<file path="src/rtl/uart_pkg.sv">
// Shared types and constants for the UART transmit/receive paths.
package uart_pkg;

  typedef enum logic [1:0] {
    IDLE  = 2'd0,
    START = 2'd1,
    DATA  = 2'd2,
    STOP  = 2'd3
  } uart_tx_state_t;

  localparam int DATA_BITS = 8;

endpackage

</file>
<file path="src/rtl/sync_fifo.sv">
// Single-clock FIFO with occupancy count; a push into a full FIFO is dropped
// and a pop from an empty FIFO is ignored, so callers may drive push/pop freely.
module sync_fifo #(
  parameter int WIDTH = 8,
  parameter int DEPTH = 4
) (
  input  logic                     clk,
  input  logic                     rst,
  input  logic                     push,
  input  logic                     pop,
  input  logic [WIDTH-1:0]         wdata,
  output logic [WIDTH-1:0]         rdata,
  output logic                     full,
  output logic                     empty,
  output logic [$clog2(DEPTH):0]   count
);

  localparam int AW = $clog2(DEPTH);
  localparam logic [AW:0] DEPTH_C = DEPTH[AW:0];

  logic [WIDTH-1:0] mem_r [DEPTH];
  logic [AW-1:0]    wr_ptr_r;
  logic [AW-1:0]    rd_ptr_r;
  logic [AW:0]      count_r;
  logic             push_ok_s;
  logic             pop_ok_s;

  assign full      = (count_r == DEPTH_C);
  assign empty     = (count_r == {(AW + 1){1'b0}});
  assign count     = count_r;
  assign rdata     = mem_r[rd_ptr_r];
  assign push_ok_s = push && !full;
  assign pop_ok_s  = pop && !empty;

  // Storage array; contents are only meaningful where count says so.
  always_ff @(posedge clk) begin
    if (!rst && push_ok_s) begin
      mem_r[wr_ptr_r] <= wdata;
    end
  end

  // Pointers wrap naturally; count tracks simultaneous push and pop.
  always_ff @(posedge clk) begin
    if (rst) begin
      wr_ptr_r <= {AW{1'b0}};
      rd_ptr_r <= {AW{1'b0}};
      count_r  <= {(AW + 1){1'b0}};
    end else begin
      if (push_ok_s) wr_ptr_r <= wr_ptr_r + 1'b1;
      if (pop_ok_s)  rd_ptr_r <= rd_ptr_r + 1'b1;
      case ({push_ok_s, pop_ok_s})
        2'b10:   count_r <= count_r + 1'b1;
        2'b01:   count_r <= count_r - 1'b1;
        default: count_r <= count_r;
      endcase
    end
  end

endmodule

</file>
<file path="src/rtl/uart_tx_fifo.sv">
// Buffered 8N1 UART transmitter: bytes queue in a small FIFO and are shifted
// out LSB-first at CLKS_PER_BIT clocks per bit on a registered, idle-high line.
module uart_tx_fifo
  import uart_pkg::*;
#(
  parameter int CLKS_PER_BIT = 434,
  parameter int FIFO_DEPTH   = 4
) (
  input  logic                          clk,
  input  logic                          rst,
  input  logic                          wr_en,
  input  logic [7:0]                    wr_data,
  output logic                          wr_ready,
  output logic                          tx,
  output logic                          busy,
  output logic [$clog2(FIFO_DEPTH):0]   fifo_count
);

  localparam int BAUD_W = (CLKS_PER_BIT > 1) ? $clog2(CLKS_PER_BIT) : 1;
  localparam logic [BAUD_W-1:0] BAUD_LAST = BAUD_W'(CLKS_PER_BIT - 1);
  localparam logic [2:0] LAST_BIT = 3'(DATA_BITS - 1);

  uart_tx_state_t    state_r;
  uart_tx_state_t    state_nxt_s;
  logic [BAUD_W-1:0] baud_cnt_r;
  logic [2:0]        bit_idx_r;
  logic [7:0]        shift_r;
  logic [7:0]        shift_nxt_s;
  logic              tx_r;
  logic              tx_nxt_s;
  logic              baud_last_s;
  logic              push_s;
  logic              pop_s;
  logic              fifo_full_s;
  logic              fifo_empty_s;
  logic [7:0]        fifo_rdata_s;

  sync_fifo #(
    .WIDTH (8),
    .DEPTH (FIFO_DEPTH)
  ) u_fifo (
    .clk   (clk),
    .rst   (rst),
    .push  (push_s),
    .pop   (pop_s),
    .wdata (wr_data),
    .rdata (fifo_rdata_s),
    .full  (fifo_full_s),
    .empty (fifo_empty_s),
    .count (fifo_count)
  );

  assign wr_ready    = !fifo_full_s;
  assign push_s      = wr_en && wr_ready;
  assign baud_last_s = (baud_cnt_r == BAUD_LAST);
  assign busy        = (state_r != IDLE) || !fifo_empty_s;
  assign tx          = tx_r;

  // FSM state register.
  always_ff @(posedge clk) begin
    if (rst) begin
      state_r <= IDLE;
    end else begin
      state_r <= state_nxt_s;
    end
  end

  // Next-state: end of stop bit chains straight into the next start bit.
  always_comb begin
    state_nxt_s = state_r;
    case (state_r)
      IDLE:    if (!fifo_empty_s) state_nxt_s = START; else state_nxt_s = IDLE;
      START:   if (baud_last_s) state_nxt_s = DATA; else state_nxt_s = START;
      DATA:    if (baud_last_s && (bit_idx_r == LAST_BIT)) state_nxt_s = STOP;
               else state_nxt_s = DATA;
      STOP:    if (baud_last_s) state_nxt_s = fifo_empty_s ? IDLE : START;
               else state_nxt_s = STOP;
      default: state_nxt_s = IDLE;
    endcase
  end

  // Outputs: tx is precomputed from the next state so the flop holds the line value.
  always_comb begin
    pop_s       = 1'b0;
    shift_nxt_s = shift_r;
    tx_nxt_s    = 1'b1;
    if (((state_r == IDLE) || ((state_r == STOP) && baud_last_s)) && !fifo_empty_s) begin
      pop_s = 1'b1;
    end else begin
      pop_s = 1'b0;
    end
    if (pop_s) begin
      shift_nxt_s = fifo_rdata_s;
    end else if ((state_r == DATA) && baud_last_s) begin
      shift_nxt_s = {1'b0, shift_r[7:1]};
    end else begin
      shift_nxt_s = shift_r;
    end
    case (state_nxt_s)
      IDLE:    tx_nxt_s = 1'b1;
      START:   tx_nxt_s = 1'b0;
      DATA:    tx_nxt_s = shift_nxt_s[0];
      STOP:    tx_nxt_s = 1'b1;
      default: tx_nxt_s = 1'b1;
    endcase
  end

  // Baud counter, bit index, shift register and tx flop.
  always_ff @(posedge clk) begin
    if (rst) begin
      baud_cnt_r <= {BAUD_W{1'b0}};
      bit_idx_r  <= 3'd0;
      shift_r    <= 8'd0;
      tx_r       <= 1'b1;
    end else begin
      shift_r <= shift_nxt_s;
      tx_r    <= tx_nxt_s;
      if (pop_s || (state_r == IDLE) || baud_last_s) begin
        baud_cnt_r <= {BAUD_W{1'b0}};
      end else begin
        baud_cnt_r <= baud_cnt_r + 1'b1;
      end
      if (pop_s) begin
        bit_idx_r <= 3'd0;
      end else if ((state_r == DATA) && baud_last_s) begin
        bit_idx_r <= bit_idx_r + 3'd1;
      end else begin
        bit_idx_r <= bit_idx_r;
      end
    end
  end

endmodule
</file>
<file path="config.mk">
export PLATFORM = ihp-sg13g2
export DESIGN_NAME = uart_tx_fifo
export DESIGN_NICKNAME = d
export VERILOG_FILES = /design/src/rtl/uart_pkg.sv /design/src/rtl/sync_fifo.sv /design/src/rtl/uart_tx_fifo.sv
export SDC_FILE = /design/constraint.sdc
export NUM_CORES = 1
export LEC_CHECK = 0
export BUFFER_PORTS_ARGS = -buffer_cell sg13g2_buf_2
export CAP_MARGIN = 20
export CORE_ASPECT_RATIO = 0.7
export CORE_MARGIN = 25
export CORE_UTILIZATION = 45
export CTS_CLUSTER_DIAMETER = 200
export DETAILED_ROUTE_END_ITERATION = 6
export PLACE_DENSITY = 0.74
export SLEW_MARGIN = 10
export SYNTH_ARGS = -nofsm -noshare
export SYNTH_HDL_FRONTEND = slang
export SYNTH_HIERARCHICAL = 1
export SYNTH_SLANG_ARGS = --single-unit
export TNS_END_PERCENT = 5
</file>
<file path="constraint.sdc">
create_clock -name clk -period 2.7 [get_ports clk]
set_clock_uncertainty 0.15 [all_clocks]
set_input_delay 0.54 -clock clk [delete_from_list [all_inputs] [get_ports clk]]
set_output_delay 0.54 -clock clk [all_outputs]
set_load 0.01 [all_outputs]
</file>
<file path="ihp-sg13g2_excerpts/config.mk">
# Excerpt of ihp-sg13g2/config.mk
# A value set with ?= is a default, which the design's own settings replace.
export DONT_USE_CELLS += \
sg13g2_lgcp_1 \
sg13g2_sighold \
sg13g2_slgcp_1 \
sg13g2_dfrbp_2
export CORE_MARGIN ?= 17.5
export PLACE_DENSITY ?= 0.65
export MIN_ROUTING_LAYER    ?= Metal2
export MAX_ROUTING_LAYER    ?= Metal5
</file>
<file path="ihp-sg13g2_excerpts/tech.lef">
# Excerpt of ihp-sg13g2/lef/sg13g2_tech.lef
LAYER Metal1
  TYPE ROUTING ;
  DIRECTION HORIZONTAL ;
  PITCH 0.42 ;
  WIDTH 0.16 ;
END Metal1
LAYER Metal2
  TYPE ROUTING ;
  DIRECTION VERTICAL ;
  PITCH 0.48 ;
  WIDTH 0.20 ;
END Metal2
LAYER Metal3
  TYPE ROUTING ;
  DIRECTION HORIZONTAL ;
  PITCH 0.42 ;
  WIDTH 0.20 ;
END Metal3
LAYER Metal4
  TYPE ROUTING ;
  DIRECTION VERTICAL ;
  PITCH 0.48 ;
  WIDTH 0.20 ;
END Metal4
LAYER Metal5
  TYPE ROUTING ;
  DIRECTION HORIZONTAL ;
  PITCH 0.42 ;
  WIDTH 0.20 ;
END Metal5
# Excerpt of ihp-sg13g2/lef/sg13g2_stdcell.lef
SITE CoreSite
  CLASS CORE ;
  SIZE 0.48 BY 3.78 ;
END CoreSite
</file>
<file path="ihp-sg13g2_excerpts/setRC.tcl">
# Excerpt of ihp-sg13g2/setRC.tcl
# Resistance in kohm and capacitance in pF, per um of wire. Final timing uses extracted values instead.
set_layer_rc -layer Metal2 -resistance 2.53519E-03 -capacitance 1.69121E-04
set_layer_rc -layer Metal3 -resistance 1.54329E-03 -capacitance 1.82832E-04
set_layer_rc -layer Metal4 -resistance 6.31424E-04 -capacitance 1.66454E-04
set_layer_rc -layer Metal5 -resistance 6.84051E-04 -capacitance 8.57431E-05
set_wire_rc -signal -resistance 2.07259E-03 -capacitance 1.73072E-04
set_wire_rc -clock -resistance 2.48603E-03 -capacitance 1.44812E-04
</file>
<file path="ihp-sg13g2_excerpts/cells.lib">
/* Parts of the Liberty data used for synthesis and timing (excerpt, values as in the source). It
   holds, for a selection of cell families, the type with the most instances after synthesis of run
   1. It also covers part of the worst setup path after synthesis of run 1. Some of that path's arcs
   have their delay table, in full. Of an arc's conditions, only those that set its delay on the
   path are kept. The other tables are samples, cut to their first index points. Everything else is
   left out. */
/* ihp-sg13g2/lib/sg13g2_stdcell_typ_1p20V_25C.lib */
library (sg13g2_stdcell_typ_1p20V_25C) {
  delay_model : table_lookup;
  capacitive_load_unit (1,pf);
  leakage_power_unit : "1pW";
  time_unit : "1ns";
  voltage_unit : "1V";
  input_threshold_pct_fall : 50;
  input_threshold_pct_rise : 50;
  nom_temperature : 25;
  nom_voltage : 1.2;
  output_threshold_pct_fall : 50;
  output_threshold_pct_rise : 50;
  slew_lower_threshold_pct_fall : 20;
  slew_lower_threshold_pct_rise : 20;
  slew_upper_threshold_pct_fall : 80;
  slew_upper_threshold_pct_rise : 80;
  operating_conditions (sg13g2_stdcell_typ_1p20V_25C) {
    process : 1;
    temperature : 25;
    voltage : 1.2;
  }
  lu_table_template (TIMING_DELAY_7x7ds1) {
    variable_1 : input_net_transition;
    variable_2 : total_output_net_capacitance;
  }
  power_lut_template (passive_POWER_7x1ds1) {
    variable_1 : input_transition_time;
  }
  cell (sg13g2_a22oi_1) {
    area : 10.8486;
    pin (Y) {
      direction : "output";
      function : "!((A1*A2)+(B1*B2))";
      max_capacitance : 0.3;
      timing () {
        related_pin : "A1";
        timing_sense : negative_unate;
        timing_type : combinational;
        when : "(A2 * B1)";
        cell_rise (TIMING_DELAY_7x7ds1) {
          index_1 ("0.0186, 0.0966, 0.174, 0.3294, 0.6408, 1.263, 2.5074");
          index_2 ("0.001, 0.0234, 0.039, 0.0648, 0.108, 0.18, 0.3");
          values ( \
            "0.0540753, 0.18555, 0.275741, 0.42466, 0.673304, 1.08868, 1.77972", \
            "0.082028, 0.218856, 0.30942, 0.458536, 0.708053, 1.12288, 1.8149", \
            "0.0986505, 0.246579, 0.337953, 0.48735, 0.737021, 1.15301, 1.84438", \
            "0.11957, 0.295256, 0.392474, 0.545019, 0.79541, 1.21098, 1.90293", \
            "0.143134, 0.372397, 0.485575, 0.65223, 0.911946, 1.33081, 2.02332", \
            "0.166266, 0.481339, 0.623826, 0.822824, 1.11447, 1.55669, 2.25885", \
            "0.194289, 0.6241, 0.817698, 1.07641, 1.43095, 1.94219, 2.70033" \
          );
        }
      }
    }
    pin (A1) {
      direction : "input";
      capacitance : 0.00310361;
      rise_capacitance : 0.00308057;
      fall_capacitance : 0.00312665;
    }
    pin (A2) {
      direction : "input";
      capacitance : 0.00309569;
      rise_capacitance : 0.00314706;
      fall_capacitance : 0.00304433;
    }
    pin (B1) {
      direction : "input";
      capacitance : 0.00303787;
      rise_capacitance : 0.00317505;
      fall_capacitance : 0.0029007;
    }
    pin (B2) {
      direction : "input";
      capacitance : 0.00301539;
      rise_capacitance : 0.00307879;
      fall_capacitance : 0.002952;
    }
  }
  cell (sg13g2_and3_1) {
    area : 12.7008;
    pin (X) {
      direction : "output";
      function : "(A*B*C)";
      max_capacitance : 0.3;
      timing () {
        related_pin : "C";
        timing_sense : positive_unate;
        timing_type : combinational;
        cell_rise (TIMING_DELAY_7x7ds1) {
          index_1 ("0.0186, 0.0966, 0.174, 0.3294, 0.6408, 1.263, 2.5074");
          index_2 ("0.001, 0.0234, 0.039, 0.0648, 0.108, 0.18, 0.3");
          values ( \
            "0.102966, 0.178324, 0.22243, 0.294124, 0.413739, 0.612853, 0.944214", \
            "0.132, 0.208011, 0.252019, 0.323793, 0.443281, 0.642261, 0.973695", \
            "0.152779, 0.230248, 0.274508, 0.346346, 0.466001, 0.665074, 0.997022", \
            "0.18448, 0.264937, 0.309197, 0.381143, 0.500783, 0.699853, 1.03113", \
            "0.230182, 0.31692, 0.361601, 0.433694, 0.553215, 0.752401, 1.08406", \
            "0.288852, 0.39, 0.4359, 0.508476, 0.62829, 0.827051, 1.15799", \
            "0.366046, 0.489932, 0.541633, 0.617824, 0.73948, 0.938305, 1.27002" \
          );
        }
      }
    }
    pin (A) {
      direction : "input";
      capacitance : 0.00253572;
      rise_capacitance : 0.0025286;
      fall_capacitance : 0.00254283;
    }
    pin (B) {
      direction : "input";
      capacitance : 0.00251441;
      rise_capacitance : 0.00255653;
      fall_capacitance : 0.00247229;
    }
    pin (C) {
      direction : "input";
      capacitance : 0.00252248;
      rise_capacitance : 0.00257661;
      fall_capacitance : 0.00246835;
    }
  }
  cell (sg13g2_dfrbpq_1) {
    area : 48.9888;
    cell_leakage_power : 510.516;
    pin (Q) {
      direction : "output";
      function : "IQ";
      max_capacitance : 0.3;
    }
    pin (CLK) {
      direction : "input";
      capacitance : 0.00276968;
      rise_capacitance : 0.00296935;
      fall_capacitance : 0.00253673;
      internal_power () {
        rise_power (passive_POWER_7x1ds1) {
          index_1 ("0.0186, 0.0966");
          values ( \
            "0.0110468, 0.0106605" \
          );
        }
      }
    }
    pin (D) {
      direction : "input";
      capacitance : 0.00141962;
      rise_capacitance : 0.00140953;
      fall_capacitance : 0.00142972;
    }
    pin (RESET_B) {
      direction : "input";
      capacitance : 0.00508666;
      rise_capacitance : 0.00509659;
      fall_capacitance : 0.00507838;
    }
    ff (IQ,IQN) {
      clear : "RESET_B'";
      clocked_on : "CLK";
      next_state : "D";
    }
  }
  cell (sg13g2_inv_1) {
    area : 5.4432;
    cell_leakage_power : 63.0032;
    pin (Y) {
      direction : "output";
      function : "!(A)";
      max_capacitance : 0.3;
    }
    pin (A) {
      direction : "input";
      capacitance : 0.00286745;
      rise_capacitance : 0.0029192;
      fall_capacitance : 0.00281571;
    }
  }
  cell (sg13g2_mux2_1) {
    area : 18.144;
    cell_leakage_power : 246.339;
    pin (X) {
      direction : "output";
      function : "(!S*A0)+(S*A1)";
      max_capacitance : 0.3;
    }
    pin (A0) {
      direction : "input";
      capacitance : 0.00278055;
      rise_capacitance : 0.00282301;
      fall_capacitance : 0.00273808;
    }
    pin (A1) {
      direction : "input";
      capacitance : 0.00288461;
      rise_capacitance : 0.0029269;
      fall_capacitance : 0.00284232;
    }
    pin (S) {
      direction : "input";
      capacitance : 0.00505031;
      rise_capacitance : 0.00509659;
      fall_capacitance : 0.00500403;
    }
  }
  cell (sg13g2_nor2_1) {
    area : 7.2576;
    cell_leakage_power : 82.9235;
    pin (Y) {
      direction : "output";
      function : "!(A+B)";
      max_capacitance : 0.3;
    }
    pin (A) {
      direction : "input";
      capacitance : 0.00304068;
      rise_capacitance : 0.00301218;
      fall_capacitance : 0.00306918;
    }
    pin (B) {
      direction : "input";
      capacitance : 0.00291906;
      rise_capacitance : 0.00299277;
      fall_capacitance : 0.00284534;
    }
  }
}
</file>
### Word-level counts from Yosys, hierarchy flattened

Memories as Yosys holds them, arrays and structs flattened. A register that Yosys moved wholly into a read port is not among the register bits.
Index checks and enable logic that the tools add are counted.

* word-level logic and storage cells: 65
* memories: 1
* output and inout bits: 6
* memory bits (writable): 32
* flip-flop bits (word level): 30

* add/subtract/negate cells: 6
* mux-type cells: 14
* reduce and logical (&&, ||, !) cells: 24
* equality and inequality tests: 11

Memories
* u_fifo.mem_r: depth 4, width 8, rd ports 1, clocked after memory_dff 1, write ports 1, RTL line sync_fifo.sv:21 `logic [WIDTH-1:0] mem_r [DEPTH];`

Operator list (number)
* 2-to-1 mux 8 bit: 2
* == test 2 bit (second input constant): 5
* adder 9 x 1 -> 9 bit (second input constant): 1
* == test 9 bit (second input constant): 1
* logical AND 1 bit: 8
* 2-to-1 mux 2 bit: 4
* case mux 2 bit (4 select lines): 1
* adder 3 x 1 -> 3 bit (second input constant): 2
* == test 2 x 1 -> 1 bit (second input constant): 3
* == test 3 bit (second input constant): 2
* case mux 3 bit (2 select lines): 1
* nonzero test 2 bit: 3
* OR reduction 2 bit: 3
* 2-to-1 mux 1 bit: 5
* adder 2 x 1 -> 2 bit (second input constant): 2
* logical NOT 2 bit: 2
* logical OR 1 bit: 4
* logical NOT 1 bit: 3
* logical NOT 3 bit: 1
* case mux 1 bit (3 select lines): 1
* subtractor 3 x 1 -> 3 bit (second input constant): 1

### Depth between registers and ports, before layout

Gate-level depths: netlist of run 1.

* depth in word-level cells: 8
* gate-level depth with buffers: 11
* gate-level depth less buffers: 8

### By module

Netlist of run 1, hierarchy kept.

Modules (own cells, without submodules)
* sync_fifo: cells an instance 133, sequential area each 2008.5 µm², instances 1, area an instance 3472.8 µm²
* uart_tx_fifo: cells an instance 152, sequential area each 1126.7 µm², instances 1, area an instance 2400.4 µm²

### Worst setup path before layout of run 1

OpenSTA, ideal clock, no wires.

* kind: register to register
* start point: register u_fifo.count_r[1] (netlist: u_fifo/count[1])
* end point: register u_fifo.count_r[2] (netlist: u_fifo/count[2])
* cell stages (with the launch flop): 12
* period minus slack after synthesis: 1723 ps
* slack: 977 ps
* arrival: 1434 ps
* cell sequence: dfrbpq_1 -> buf_16 -> nor3_1 -> buf_4 -> inv_1 -> a22oi_1 -> buf_2 -> inv_1 -> inv_1 -> and3_1 -> nor2_1 -> nor4_1

* cells in the longest elaborated chain, start to end: 7
* elaborated cells between the ends (all ways): 15

Ends and longest elaborated chain
* start, declared: RTL line sync_fifo.sv:24 `logic [AW:0] count_r;`
* start signal, assigned: RTL line sync_fifo.sv:47 `count_r <= {(AW + 1){1'b0}};`
* start signal, assigned: RTL line sync_fifo.sv:52 `2'b10: count_r <= count_r + 1'b1;`
* start signal, assigned: RTL line sync_fifo.sv:53 `2'b01: count_r <= count_r - 1'b1;`
* logical NOT 3 bit *: RTL line sync_fifo.sv:29 `assign empty = (count_r == {(AW + 1){1'b0}});`
* via fifo_empty_s: RTL line uart_tx_fifo.sv:35 `logic fifo_empty_s;`
* logical NOT 1 bit *: RTL line uart_tx_fifo.sv:87 `if (((state_r == IDLE) || ((state_r == STOP) && baud_last_s)) && !fifo_empty_s) begin`
* logical AND 1 bit *: RTL line uart_tx_fifo.sv:87
* 2-to-1 mux 1 bit *: RTL line uart_tx_fifo.sv:87
* via pop_s: RTL line uart_tx_fifo.sv:33 `logic pop_s;`
* logical AND 1 bit *: RTL line sync_fifo.sv:33 `assign pop_ok_s = pop && !empty;`
* == test 2 x 1 -> 1 bit or == test 2 bit (tied branches): RTL line sync_fifo.sv:51 `case ({push_ok_s, pop_ok_s})`
* case mux 3 bit (2 select lines) or nonzero test 2 bit (tied branches)

The timed path passes the listed nets; every way through them passes the cells marked *.
A chain may end at the register's enable or synchronous reset.

### Final worst setup path of run 1

* start point: register u_fifo.count_r[2] (netlist: u_fifo/count[2])
* end point: output port busy

* cells in the longest elaborated chain, start to end: 3

Ends and longest elaborated chain
* logical NOT 3 bit: RTL line sync_fifo.sv:29
* via fifo_empty_s: RTL line uart_tx_fifo.sv:35
* logical NOT 1 bit: RTL line uart_tx_fifo.sv:56 `assign busy = (state_r != IDLE) || !fifo_empty_s;`
* logical OR 1 bit: RTL line uart_tx_fifo.sv:56
* end, declared: RTL line uart_tx_fifo.sv:15 `output logic busy,`

The timed path passes the listed nets, and every way through them passes these cells.

### Use of the excerpt's cells after synthesis of run 1

Instances and area
* dfrbpq_1: number 64, area 3135.3 µm²
* mux2_1: number 33, area 598.8 µm²
* nor2_1: number 27, area 196.0 µm²
* inv_1: number 15, area 81.6 µm²
* and3_1: number 2, area 25.4 µm²
* a22oi_1: number 1, area 10.8 µm²
* other types (33): number 143, area 1825.3 µm²
* all cells: number 285, area 5873.2 µm²

### Cell delays on the worst setup path before layout of run 1

OpenSTA, ideal clock, no wires.

* kind: register to register
* clock arrival at the launching flip-flop: 0.0000 ns

Arc by arc
* dfrbpq_1: arc CLK to Q, edges rise to fall, slew at the input 0.0000 ns, load 0.0268 pF, arc delay 0.2076 ns
* buf_16: arc A to X, edges fall to fall, slew at the input 0.0887 ns, load 0.0288 pF, arc delay 0.1014 ns
* nor3_1: arc B to Y, edges fall to rise, slew at the input 0.0237 ns, load 0.0121 pF, arc delay 0.1716 ns
* buf_4: arc A to X, edges rise to rise, slew at the input 0.1934 ns, load 0.0294 pF, arc delay 0.1721 ns
* inv_1: arc A to Y, edges rise to fall, slew at the input 0.0532 ns, load 0.0061 pF, arc delay 0.0433 ns
* a22oi_1: arc A1 to Y, edges fall to rise, slew at the input 0.0316 ns, load 0.0081 pF, arc delay 0.1009 ns
* buf_2: arc A to X, edges rise to rise, slew at the input 0.1088 ns, load 0.0312 pF, arc delay 0.1445 ns
* inv_1: arc A to Y, edges rise to fall, slew at the input 0.0756 ns, load 0.0174 pF, arc delay 0.0866 ns
* inv_1: arc A to Y, edges fall to rise, slew at the input 0.0682 ns, load 0.0147 pF, arc delay 0.0811 ns
* and3_1: arc C to X, edges rise to rise, slew at the input 0.0743 ns, load 0.0116 pF, arc delay 0.1597 ns
* nor2_1: arc B to Y, edges rise to fall, slew at the input 0.0676 ns, load 0.0030 pF, arc delay 0.0413 ns
* nor4_1: arc B to Y, edges fall to rise, slew at the input 0.0428 ns, load 0.0014 pF, arc delay 0.1236 ns

* arrival: 1.4337 ns
* required time: 2.4110 ns
* slack: 0.9773 ns

==> results of run 1 <==
[power groups by stage]
stage	clock network [uW]	logic, uW	registers [uW]
after detailed placement	0	246	1570
after global routing	750	279	1570
after floorplan	0	207	1540
after CTS	708	248	1560
final	692	248	1560
after global placement	0	240	1570
[layout make-up]
cell class,instances,area (sq um),share of cell area (%)
Sequential cell,64,3140,46.4
Multi-Input combinational cell,190,2450,36.3
Tie cell,64,464,6.88
Clock buffer,17,392,5.80
Timing Repair Buffer,28,232,3.44
Inverter,15,81.6,1.21
[worst reg2reg max path: stages, from the launching register on]
cell and delay, ps:
dfrbpq_1 240, nor3_1 270, nor4_1 110, a22oi_1 300, inv_1 220, inv_1 140, and3_1 190, nor2_1 50
nor4_1 130
[kinds of logic after synthesis]
logic type	count (synthesis)	share of synthesized area [%]
and+or+nand+nor	106	16.9
DFF	64	53.4
muxes	41	15.4
buffers and inverters	29	4.66
AOI/OAI and AO/OA	28	5.75
xor gates and xnor gates	15	3.71
other	2	0.247
[placed cells by master, fill, tap and decap left out, drive strengths merged, types with 2 or more instances in the layout]
master / count
dfrbpq: 64
tiehi: 64
buf: 45
mux2: 33
nor2: 30
nor3: 16
inv: 15
a21oi: 13
nor2b: 11
nand3: 11
xnor2: 10
a221oi: 8
mux4: 8
nand2: 8
nand2b: 7
o21ai: 6
xor2: 5
nor4: 5
and2: 4
nand4: 3
or2: 2
or3: 2
nand3b: 2
and3: 2
or4: 2
[stage by stage]
step / setup WS (ps) / util [%] / area (sq um)
after floorplan: 977 / - / 6320
after detailed placement: 622 / 51.6 / 6360
after CTS: 663 / 54.8 / 6760
after global routing: 523 / 54.8 / 6760
after global placement: 693 / 51.6 / 6360
final: 692 / 54.8 / 6760
[sequential cells by signal, indices dropped and copies added, names as in the netlist, named ones only]
name / flops
tx: 1
u_fifo/mem_r: 32
u_fifo/rd_ptr_r: 2
u_fifo/wr_ptr_r: 2
state_r: 2
u_fifo/count: 3
bit_idx_r: 3
shift_r: 8
baud_cnt_r: 9
[per-layer routing]
| layer | part of all wire (%) | track usage, % | wire length (microns) | vias to the layer above |
|---|---|---|---|---|
| Metal5 | 0 | 0 | 0 | - |
| Metal3 | 52 | 9.00 | 4410 | 12 |
| Metal1 | - | - | - | 1183 |
| Metal2 | 48 | 9.78 | 4070 | 981 |
| Metal4 | 0.63 | 0 | 54 | 0 |
[worst max-delay path by stage]
stage	from	end	slack (ps)	depth (start not counted)
3_5_place_dp	wr_en	u_fifo/mem_r[2][7]	620	5
5_1_grt	u_fifo/count[2]	u_fifo/count[2]	520	8
6_report	u_fifo/count[2]	busy	690	5
4_1_cts	u_fifo/count[2]	busy	660	5
2_1_floorplan	u_fifo/count[1]	u_fifo/count[2]	980	11
3_3_place_gp	wr_en	u_fifo/mem_r[2][3]	690	5
==> reports/qor.yml, run 1 <==
critical_path:
  reg2reg_depth: 8
  r2r_end: "u_fifo/count[2]"
  cp-start-kind: "flop"
  crit_arrival_ps: 1320
  path_class: "reg2out"
  reg2reg_from: "u_fifo/count[2]"
  cp_slowest_cell: "nor3_1"
  crit_path_max_incr_delay_ps: 270
  critPathCaptureType: "output port"
  rrSetupSlack_ps: 760
  crit_buf_inv: 3
  path_cells: "nor3_1, buf_1, and2_1, inv_1, buf_2"
  cp_top_family: "simple AND/OR/NAND/NOR gates"
  path_max_fanout: 8
  required_ps: 2010
clock_network:
  post-cts-setup-buffers: 0
  clk_pin_slew_ps: 30
  clk_path_buf_depth: 2
  cts_buffers: 17
  clkLatencyLatePin_ps: 330
  cts_max_level: 4
  clock-root-buffer: "buf_4"
  clock-sinks: 64
  post_cts_resized: 0
  cts_tree: "done"
  cts_hold_buf: 0
synth:
  ys.flop_type: "dfrbpq_1"
  synth_most_common_cell: "dfrbpq_1"
  synth_common_cells: "64 x dfrbpq_1, 33 x mux2_1, 27 x nor2_1, 15 x inv_1, 15 x nor3_1"
  ys_seq_elements: 64
  synth_area_leaders: "dfrbpq_1 53%, mux2_1 10%, mux4_1 5.2%"
  synth_top_area_share_pct: 53.4
  avgSynthCellArea_sq_um: 20.6
  netlist_instances: 285
  yosysWarnings: 4
  yosysUniqueCellTypes: 39
  syn_area_sq_mm: 0.00587
  yosys.area.top_type: "dfrbpq_1"
  seq_area_frac_synth_pct: 53.4
final_layout:
  antenna_cells: 0
  nets: 391
  instances_no_fill: 378
  n_fill_cell: 651
  drive_above_1_share_pct: 13.5
  area_growth_pct: 15.0
status:
  status: "finished with violations"
  violations: "fanout limit"
power:
  p_switching_uw: 409
  power_frac_clock_pct: 27.7
  intPower_uw: 2090
  switching_share_pct: 16.4
  pwr-share-comb_pct: 9.9
  p_leak_uw: 0.383
  seqPwrFrac_pct: 62.3
  ir_worst_vdd_uv: 2210
  total_power_uw: 2500
  powerDensity_mw_per_mm2: 370
routing:
  wl_per_cell_microns: 22.6
  dr.pass1.iters: 4
  post-route-drc-count: 0
  antenna_left: 0
  vias_per_cell: 5.76
  drt_iter0_drc: 106
  num_vias: 2176
  routed_wl_microns: 8530
sta:
  slew_viol_final: 0
  rsz0062_at_grt: "no"
  drv_fanout: 1
  whs_ps: 163
  hold_viol_final: 0
  timing.slew.headroom_pct: 78.9
  worst_slew_pin_slew_ps: 529
  finalSetupViolations: 0
  period_share_pct: 74.4
  finalSetupTns_ps: 0
  period_needed_ps: 2010
  fmax_mhz: 498
place:
  hpwl_microns: 6420
  gp_congestion: 0.463
  portBuffers: 16
  dp.cells: 361
floorplanning:
  nWellTaps: 0
  die_h_microns: 146
  dieArea_sq_mm: 0.0272
  coreArea_sq_mm: 0.0123
  chipWidth_microns: 187
  initial_core_util_pct: 47.7
  rows: 24
  io_pins: 17
grt:
  grt_use_total_pct: 4.69
  antenna_found_initial: 0
  grt_pass1_vias: 2407
  grt_max_degree: 17
  grt.overflow.total: 0
  grt_pass1_wl_microns: 14500
flow_run:
  maxCapViolations: 0
min_path:
  hold_path_class: "reg2reg"
  hp-start: "shift_r[3]"
  hold_depth: 2
  whs_endpoint: "shift_r[3]"
Note: power is estimated with default switching activity, not from simulation.
==> inputs of run 2 (changes only) <==
--- a/config.mk
+++ b/config.mk
@@ -12,7 +12,7 @@
 export CORE_UTILIZATION = 45
 export CTS_CLUSTER_DIAMETER = 200
 export DETAILED_ROUTE_END_ITERATION = 6
-export PLACE_DENSITY = 0.74
+export PLACE_DENSITY = 0.76
 export SLEW_MARGIN = 10
 export SYNTH_ARGS = -nofsm -noshare
 export SYNTH_HDL_FRONTEND = slang
==> constraint.sdc (replaced) <==
create_clock -name clk -period 1.72 [get_ports clk]
set_clock_uncertainty 0.15 [all_clocks]
set_input_delay 0.344 -clock clk [delete_from_list [all_inputs] [get_ports clk]]
set_output_delay 0.344 -clock clk [all_outputs]
set_load 0.01 [all_outputs]
==> run 2 against run 1 <==
The flow still finishes with violations (fanout limit). Die area is the same. First-iteration DRC count grew 39%. Total power grew 58%. Utilization grew 0.57 points. Cell count grew 1.9%. Via count grew 2.4%. Critical path depth is the same. Combinational power grew 61%. Count of clock-buffer cells in the layout is the same. Worst setup slack lost 580 ps. Critical path type unchanged.
==> reports/qor.yml, run 2 (same netlist as run 1, synthesis figures left out) <==
final_layout:
  nets: 398  # +1.8%
  largest_register: "u_fifo/mem_r"
  drive_above_1_share_pct: 15.3  # +1.8 points
  area_growth_pct: 16.2
  multi_input_area_sq_mm: 0.00246  # +0.30%
  antenna_cells: 0  # unchanged
  ff_latch_area_sq_mm: 0.00314  # +0.17%
  n_fill_cell: 665  # +2.2%
  final_cell_mix: "64 x tiehi, 61 x dfrbpq_1, 33 x mux2_1"
  layout_commonest_cell: "tiehi"
  largest_reg_flops: 32  # unchanged
  reg_top3: "u_fifo/mem_r: 32 flops, baud_cnt_r: 9 flops, shift_r: 8 flops"
floorplanning:
  rows: 24  # unchanged
  die_h_microns: 146  # unchanged
  io_pins: 17  # unchanged
  dieArea_sq_mm: 0.0272  # unchanged
  nWellTaps: 0  # unchanged
  initial_core_util_pct: 47.7  # unchanged
  chipWidth_microns: 187  # unchanged
  coreArea_sq_mm: 0.0123  # unchanged
min_path:
  whs_endpoint: "u_fifo/mem_r[0][7]"
  hold_path_class: "in2reg"
  hp-start: "wr_data[7]"
  hold_depth: 2  # unchanged
place:
  gp_congestion: 0.448  # -3.2%
  portBuffers: 16  # unchanged
  hpwl_microns: 6710  # +4.5%
power:
  ir_worst_vdd_uv: 5110  # +130%
  pwr-share-comb_pct: 10.1  # +0.2 points
  p_switching_uw: 659  # +61%
  p_leak_uw: 0.377  # -1.6%
  power_frac_clock_pct: 27.9  # +0.2 points
  powerDensity_mw_per_mm2: 577  # +56%
  total_power_uw: 3940  # +58%
  intPower_uw: 3280  # +57%
  switching_share_pct: 16.7  # +0.34 points
  seqPwrFrac_pct: 62.0  # -0.3 points
status:
  status: "finished with violations"
  violations: "fanout limit"
clock_network:
  cts_tree: "done"
  cts_hold_buf: 0  # unchanged
  clkLatencyLatePin_ps: 330  # about the same
  clk_path_buf_depth: 2  # unchanged
  clk_pin_slew_ps: 30  # about the same
  cts_buffers: 17  # unchanged
  cts_max_level: 4  # unchanged
  clock-root-buffer: "buf_4"
  clock-sinks: 64  # unchanged
critical_path:
  crit_start: "u_fifo/count[0]"
  cp_slowest_cell: "dfrbpq_2"
  required_ps: 1230  # -780 ps
  reg2reg_depth: 8  # unchanged
  rrSetupSlack_ps: 160  # -600 ps
  path_cells: "nor3_2, buf_1, and2_1, inv_1, buf_2"
  critPathCaptureType: "output port"
  r2r_end: "u_fifo/count[1]"
  crit_arrival_ps: 1110  # -210 ps
  path_class: "reg2out"
  cp-start-kind: "flop"
  crit_path_max_incr_delay_ps: 220  # -50 ps
  path_max_fanout: 8  # unchanged
  reg2reg_from: "baud_cnt_r[0]"
grt:
  antenna_found_initial: 0  # unchanged
  grt.overflow.total: 0  # unchanged
  grt_max_degree: 17  # unchanged
  grt_pass1_wl_microns: 14700  # +1.4%
  grt_use_total_pct: 4.80  # +0.12 points
  grt_pass1_vias: 2374  # -1.4%
routing:
  wl_per_cell_microns: 23.4  # +3.7%
  routed_wl_microns: 9010  # +5.6%
  drt_iter0_drc: 147  # +39%
  dr.pass1.iters: 4  # unchanged
  num_vias: 2229  # +2.4%
  vias_per_cell: 5.79  # +0.57%
  antenna_left: 0  # unchanged
  post-route-drc-count: 0  # unchanged
sta:
  period_share_pct: 93.2
  finalSetupTns_ps: 0  # unchanged
  rsz0062_at_grt: "no"
  fmax_mhz: 624
  period_needed_ps: 1600
  timing.slew.headroom_pct: 86.6  # +7.7 points
  drv_fanout: 1  # unchanged
  slew_viol_final: 0  # unchanged
  worst_slew_pin_slew_ps: 337  # -192 ps
  finalSetupViolations: 0  # unchanged
  hold_viol_final: 0  # unchanged
flow_run:
  maxCapViolations: 0  # unchanged
## run 2: how the worst max path moves through the flow
stage / end / slack [ps] / cells after the start
final: busy / 120 / 5
after global routing: shift_r[4] / 30 / 6
after floorplan: u_fifo/count[2] / 80 / 11
after detailed placement: u_fifo/count[2] / 80 / 8
after CTS: u_fifo/count[2] / 60 / 8
after global placement: u_fifo/count[2] / 150 / 8
## run 2: power by group through the flow
| stage | clock (uW) | combinational [uW] | sequential (uW) |
|---|---|---|---|
| 2_1_floorplan | 0 | 326 | 2420 |
| 3_3_place_gp | 0 | 384 | 2450 |
| 3_5_place_dp | 0 | 396 | 2460 |
| 4_1_cts | 1120 | 399 | 2440 |
| 5_1_grt | 1190 | 444 | 2460 |
| 6_report | 1100 | 399 | 2440 |
## run 2: cell type report
cell class / count / area share, %
inverter: 15 / 1.22
timing repair buffer: 35 / 4.23
multi-input combinational: 190 / 36.0
sequential: 64 / 46.0
tie: 64 / 6.80
clock buffer: 17 / 5.74
## run 2: worst max-delay path, delay by kind of cell, from the launching register on
kind,cells,cell delay (ps)
flip-flops,1,220
buffers and inverters,3,260
AND/OR/NAND/NOR,2,290
## run 2: routing by layer
metal | routed length [microns] | part of all wire (%) | track usage (%) | vias up
Metal5 | 0 | 0 | 0 | -
Metal4 | 149 | 1.7 | 0 | 0
Metal3 | 4170 | 46 | 8.17 | 42
Metal2 | 4690 | 52 | 11.3 | 989
Metal1 | - | - | - | 1198
## run 2: what timing repair did
| item | in CTS | in global routing |
|---|---|---|
| resized for setup | 0 | 4 |
| setup buffers | 0 | 1 |
| endpoints found under the setup margin | 0 | 2 |
| hold endpoints to repair | 0 | 0 |
## run 2: per-stage QoR
stage / setup WS (ps) / instances / hold slack [ps] / util, % / area (sq um)
6_report: 116 / 385 / 79.7 / 55.4 / 6830
5_1_grt: 27.6 / 385 / 56.0 / 55.4 / 6830
4_1_cts: 64.8 / 384 / 68.6 / 55.3 / 6810
3_5_place_dp: 76.9 / 367 / 155 / 52.1 / 6420
3_3_place_gp: 145 / 367 / 150 / 52.1 / 6420
2_1_floorplan: 79.2 / 347 / 133 / - / 6330
==> inputs of run 3 (changes only) <==
==> constraint.sdc (replaced) <==
create_clock -name clk -period 1.4 [get_ports clk]
set_clock_uncertainty 0.15 [all_clocks]
set_input_delay 0.28 -clock clk [delete_from_list [all_inputs] [get_ports clk]]
set_output_delay 0.28 -clock clk [all_outputs]
set_load 0.01 [all_outputs]
==> run 3 against run 2 <==
The run ends with fanout limit, setup timing unresolved. Critical path depth did not move. Sequential share of layout area down 4.2 points. Utilization is 5.6 points higher. Largest cell class unchanged. Highest routed layer unchanged.
==> reports/qor.yml, run 3 (same netlist as run 1, synthesis figures left out) <==
routing:
  num_vias: 2329  # +4.5%
  wl_metal3_microns: 4490  # +7.5%
  routed_wl_microns: 9640  # +6.9%
  wl_per_cell_microns: 22.2  # -5.1%
  vias_per_cell: 5.37  # -7.3%
  drt_iter0_drc: 88  # -40%
  metal2_length_microns: 5090  # +8.5%
  antenna_left: 0  # unchanged
  post-route-drc-count: 0  # unchanged
  dr.pass1.iters: 4  # unchanged
  wl_metal4_microns: 66  # -56%
power:
  p_leak_uw: 0.349  # -7.5%
  powerDensity_mw_per_mm2: 681  # +18%
  ir_worst_vdd_uv: 5180  # +1.4%
min_path:
  hold_path_class: "in2reg"
  hp-start: "rst"
place:
  gp_congestion: 0.487  # +8.8%
  hpwl_microns: 6700  # -0.16%
  portBuffers: 16  # unchanged
critical_path:
  path_class: "reg2out"
  reg2reg_from: "state_r[1]"
  crit_buf_inv: 3  # unchanged
  rrSetupSlack_ps: -20  # -180 ps
  cp_top_family: "buffers and inverters"
  reg2reg_depth: 9  # +1
  crit_path_max_incr_delay_ps: 180  # -40 ps
  cp_slowest_cell: "dfrbpq_1"
  path_cells: "nor3_2, buf_2, and2_2, inv_2, buf_8"
  required_ps: 970  # -260 ps
  cp-start-kind: "flop"
  crit_arrival_ps: 990  # -120 ps
  critPathCaptureType: "output port"
  crit_start: "u_fifo/count[2]"
  path_max_fanout: 3  # -5
  cp_num_cells: 5  # unchanged
  r2r_end: "u_fifo/count[1]"
  crit_end: "busy"
clock_network:
  clk_pin_slew_ps: 30  # about the same
  clock-root-buffer: "buf_4"
  cts_buffers: 17  # unchanged
  clock-sinks: 64  # unchanged
  cts_tree: "done"
  clk_path_buf_depth: 2  # unchanged
  cts_max_level: 4  # unchanged
  clkLatencyLatePin_ps: 330  # about the same
sta:
  period_needed_ps: 1420
  finalSetupTns_ps: -43.3  # -43.3 ps
  hold_viol_final: 0  # unchanged
  worst_slack_ps: -22.0  # -139 ps
  period_share_pct: 102
  timing.slew.headroom_pct: 88.1  # +1.5 points
  fmax_mhz: 703
  drv_fanout: 1  # unchanged
  slew_viol_final: 0  # unchanged
  whs_ps: 60.2  # -19.5 ps
  finalSetupViolations: 2  # +2
  worst_slew_pin_slew_ps: 298  # -38.6 ps
  rsz0062_at_grt: "yes"
grt:
  grt_pass1_wl_microns: 15500  # +5.7%
  grt.overflow.total: 0  # unchanged
  grt_use_total_pct: 5.06  # +0.26 points
  grt_pass1_vias: 2575  # +8.5%
  antenna_found_initial: 0  # unchanged
  grt_max_degree: 17  # unchanged
final_layout:
  nets: 432  # +8.5%
  largest_reg_flops: 32  # unchanged
  drive_above_1_share_pct: 21.0  # +5.6 points
  reg_top3: "u_fifo/mem_r: 32 flops, baud_cnt_r: 9 flops, shift_r: 8 flops"
  layout_commonest_cell: "tiehi"
  area_growth_pct: 28.0
  antenna_cells: 0  # unchanged
  final_cell_mix: "64 x tiehi, 60 x dfrbpq_1, 45 x buf_1"
  largest_register: "u_fifo/mem_r"
floorplanning:
  dieArea_sq_mm: 0.0272  # unchanged
  nWellTaps: 0  # unchanged
  die_h_microns: 146  # unchanged
  coreArea_sq_mm: 0.0123  # unchanged
  rows: 24  # unchanged
  initial_core_util_pct: 47.7  # unchanged
  io_pins: 17  # unchanged
  chipWidth_microns: 187  # unchanged
status:
  violations: "fanout limit, setup timing"
  status: "finished with violations"
flow_run:
  maxCapViolations: 0  # unchanged
-- run 3: cell count changes in the layout (fill, tap and decap cells not counted), sizes merged --
cell and change:
buf +41, dlygate4sd3 +8
-- run 3: repair_timing --
item                                    in CTS  in global routing
cloned                                       0                  0
hold buffers                                 7                  1
setup buffers                                5                  9
hold endpoints to repair                    16                  2
endpoints found under the setup margin      20                 47
gates resized for setup                     13                 19
pin swaps                                    5                  9
-- run 3: worst register-to-register path: stages (launching register included) --
cell and delay [ps]:
dfrbpq_2 230, nand2_2 80, nor4_2 150, a22oi_1 140, inv_4 70, inv_4 40, and3_2 110, buf_1 80
a221oi_1 130, nor2b_1 120
-- run 3: cell type report --
cell class,count,area [sq um]
multi-input combinational,190,2540
sequential,64,3140
inverter,15,99.8
fill,620,4800
timing repair buffer,69,769
tie,64,464
clock buffer,32,501
-- run 3: how the worst min path moves through the flow --
stage,to,slack [ps],cells past startpoint
final,u_fifo/wr_ptr_r[1],60,4
after CTS,u_fifo/mem_r[3][6],1,2
after global placement,shift_r[7],150,2
after detailed placement,shift_r[7],150,2
after global routing,u_fifo/wr_ptr_r[1],50,4
after floorplan,shift_r[7],130,2
-- run 3: report_power, final --
part | switching [uW] | internal (uW)
registers | 113 | 2890
clock network | 537 | 980
logic | 238 | 365
-- run 3: per-stage QoR --
stage                     cell area [sq um]  setup slack [ps]  utilization (%)  cells  power [uW]
after global placement                 6610             -26.5             53.6    380        3500
after detailed placement               6610             -50.6             53.6    380        3520
after global routing                   7520              -114             61.0    434        5320
final                                  7520             -22.0             61.0    434        5120
after CTS                              7320             -34.8             59.4    424        5100
after floorplan                        6370             -73.6                -    347        3400
-- run 3: routing by layer --
layer / share of wire (%) / GRT usage, % / vias to the layer above
Metal4: 0.68 / 0 / 0
Metal2: 53 / 11.3 / 1028
Metal1: - / - / 1280
Metal3: 47 / 9.14 / 21
Metal5: 0 / 0 / -
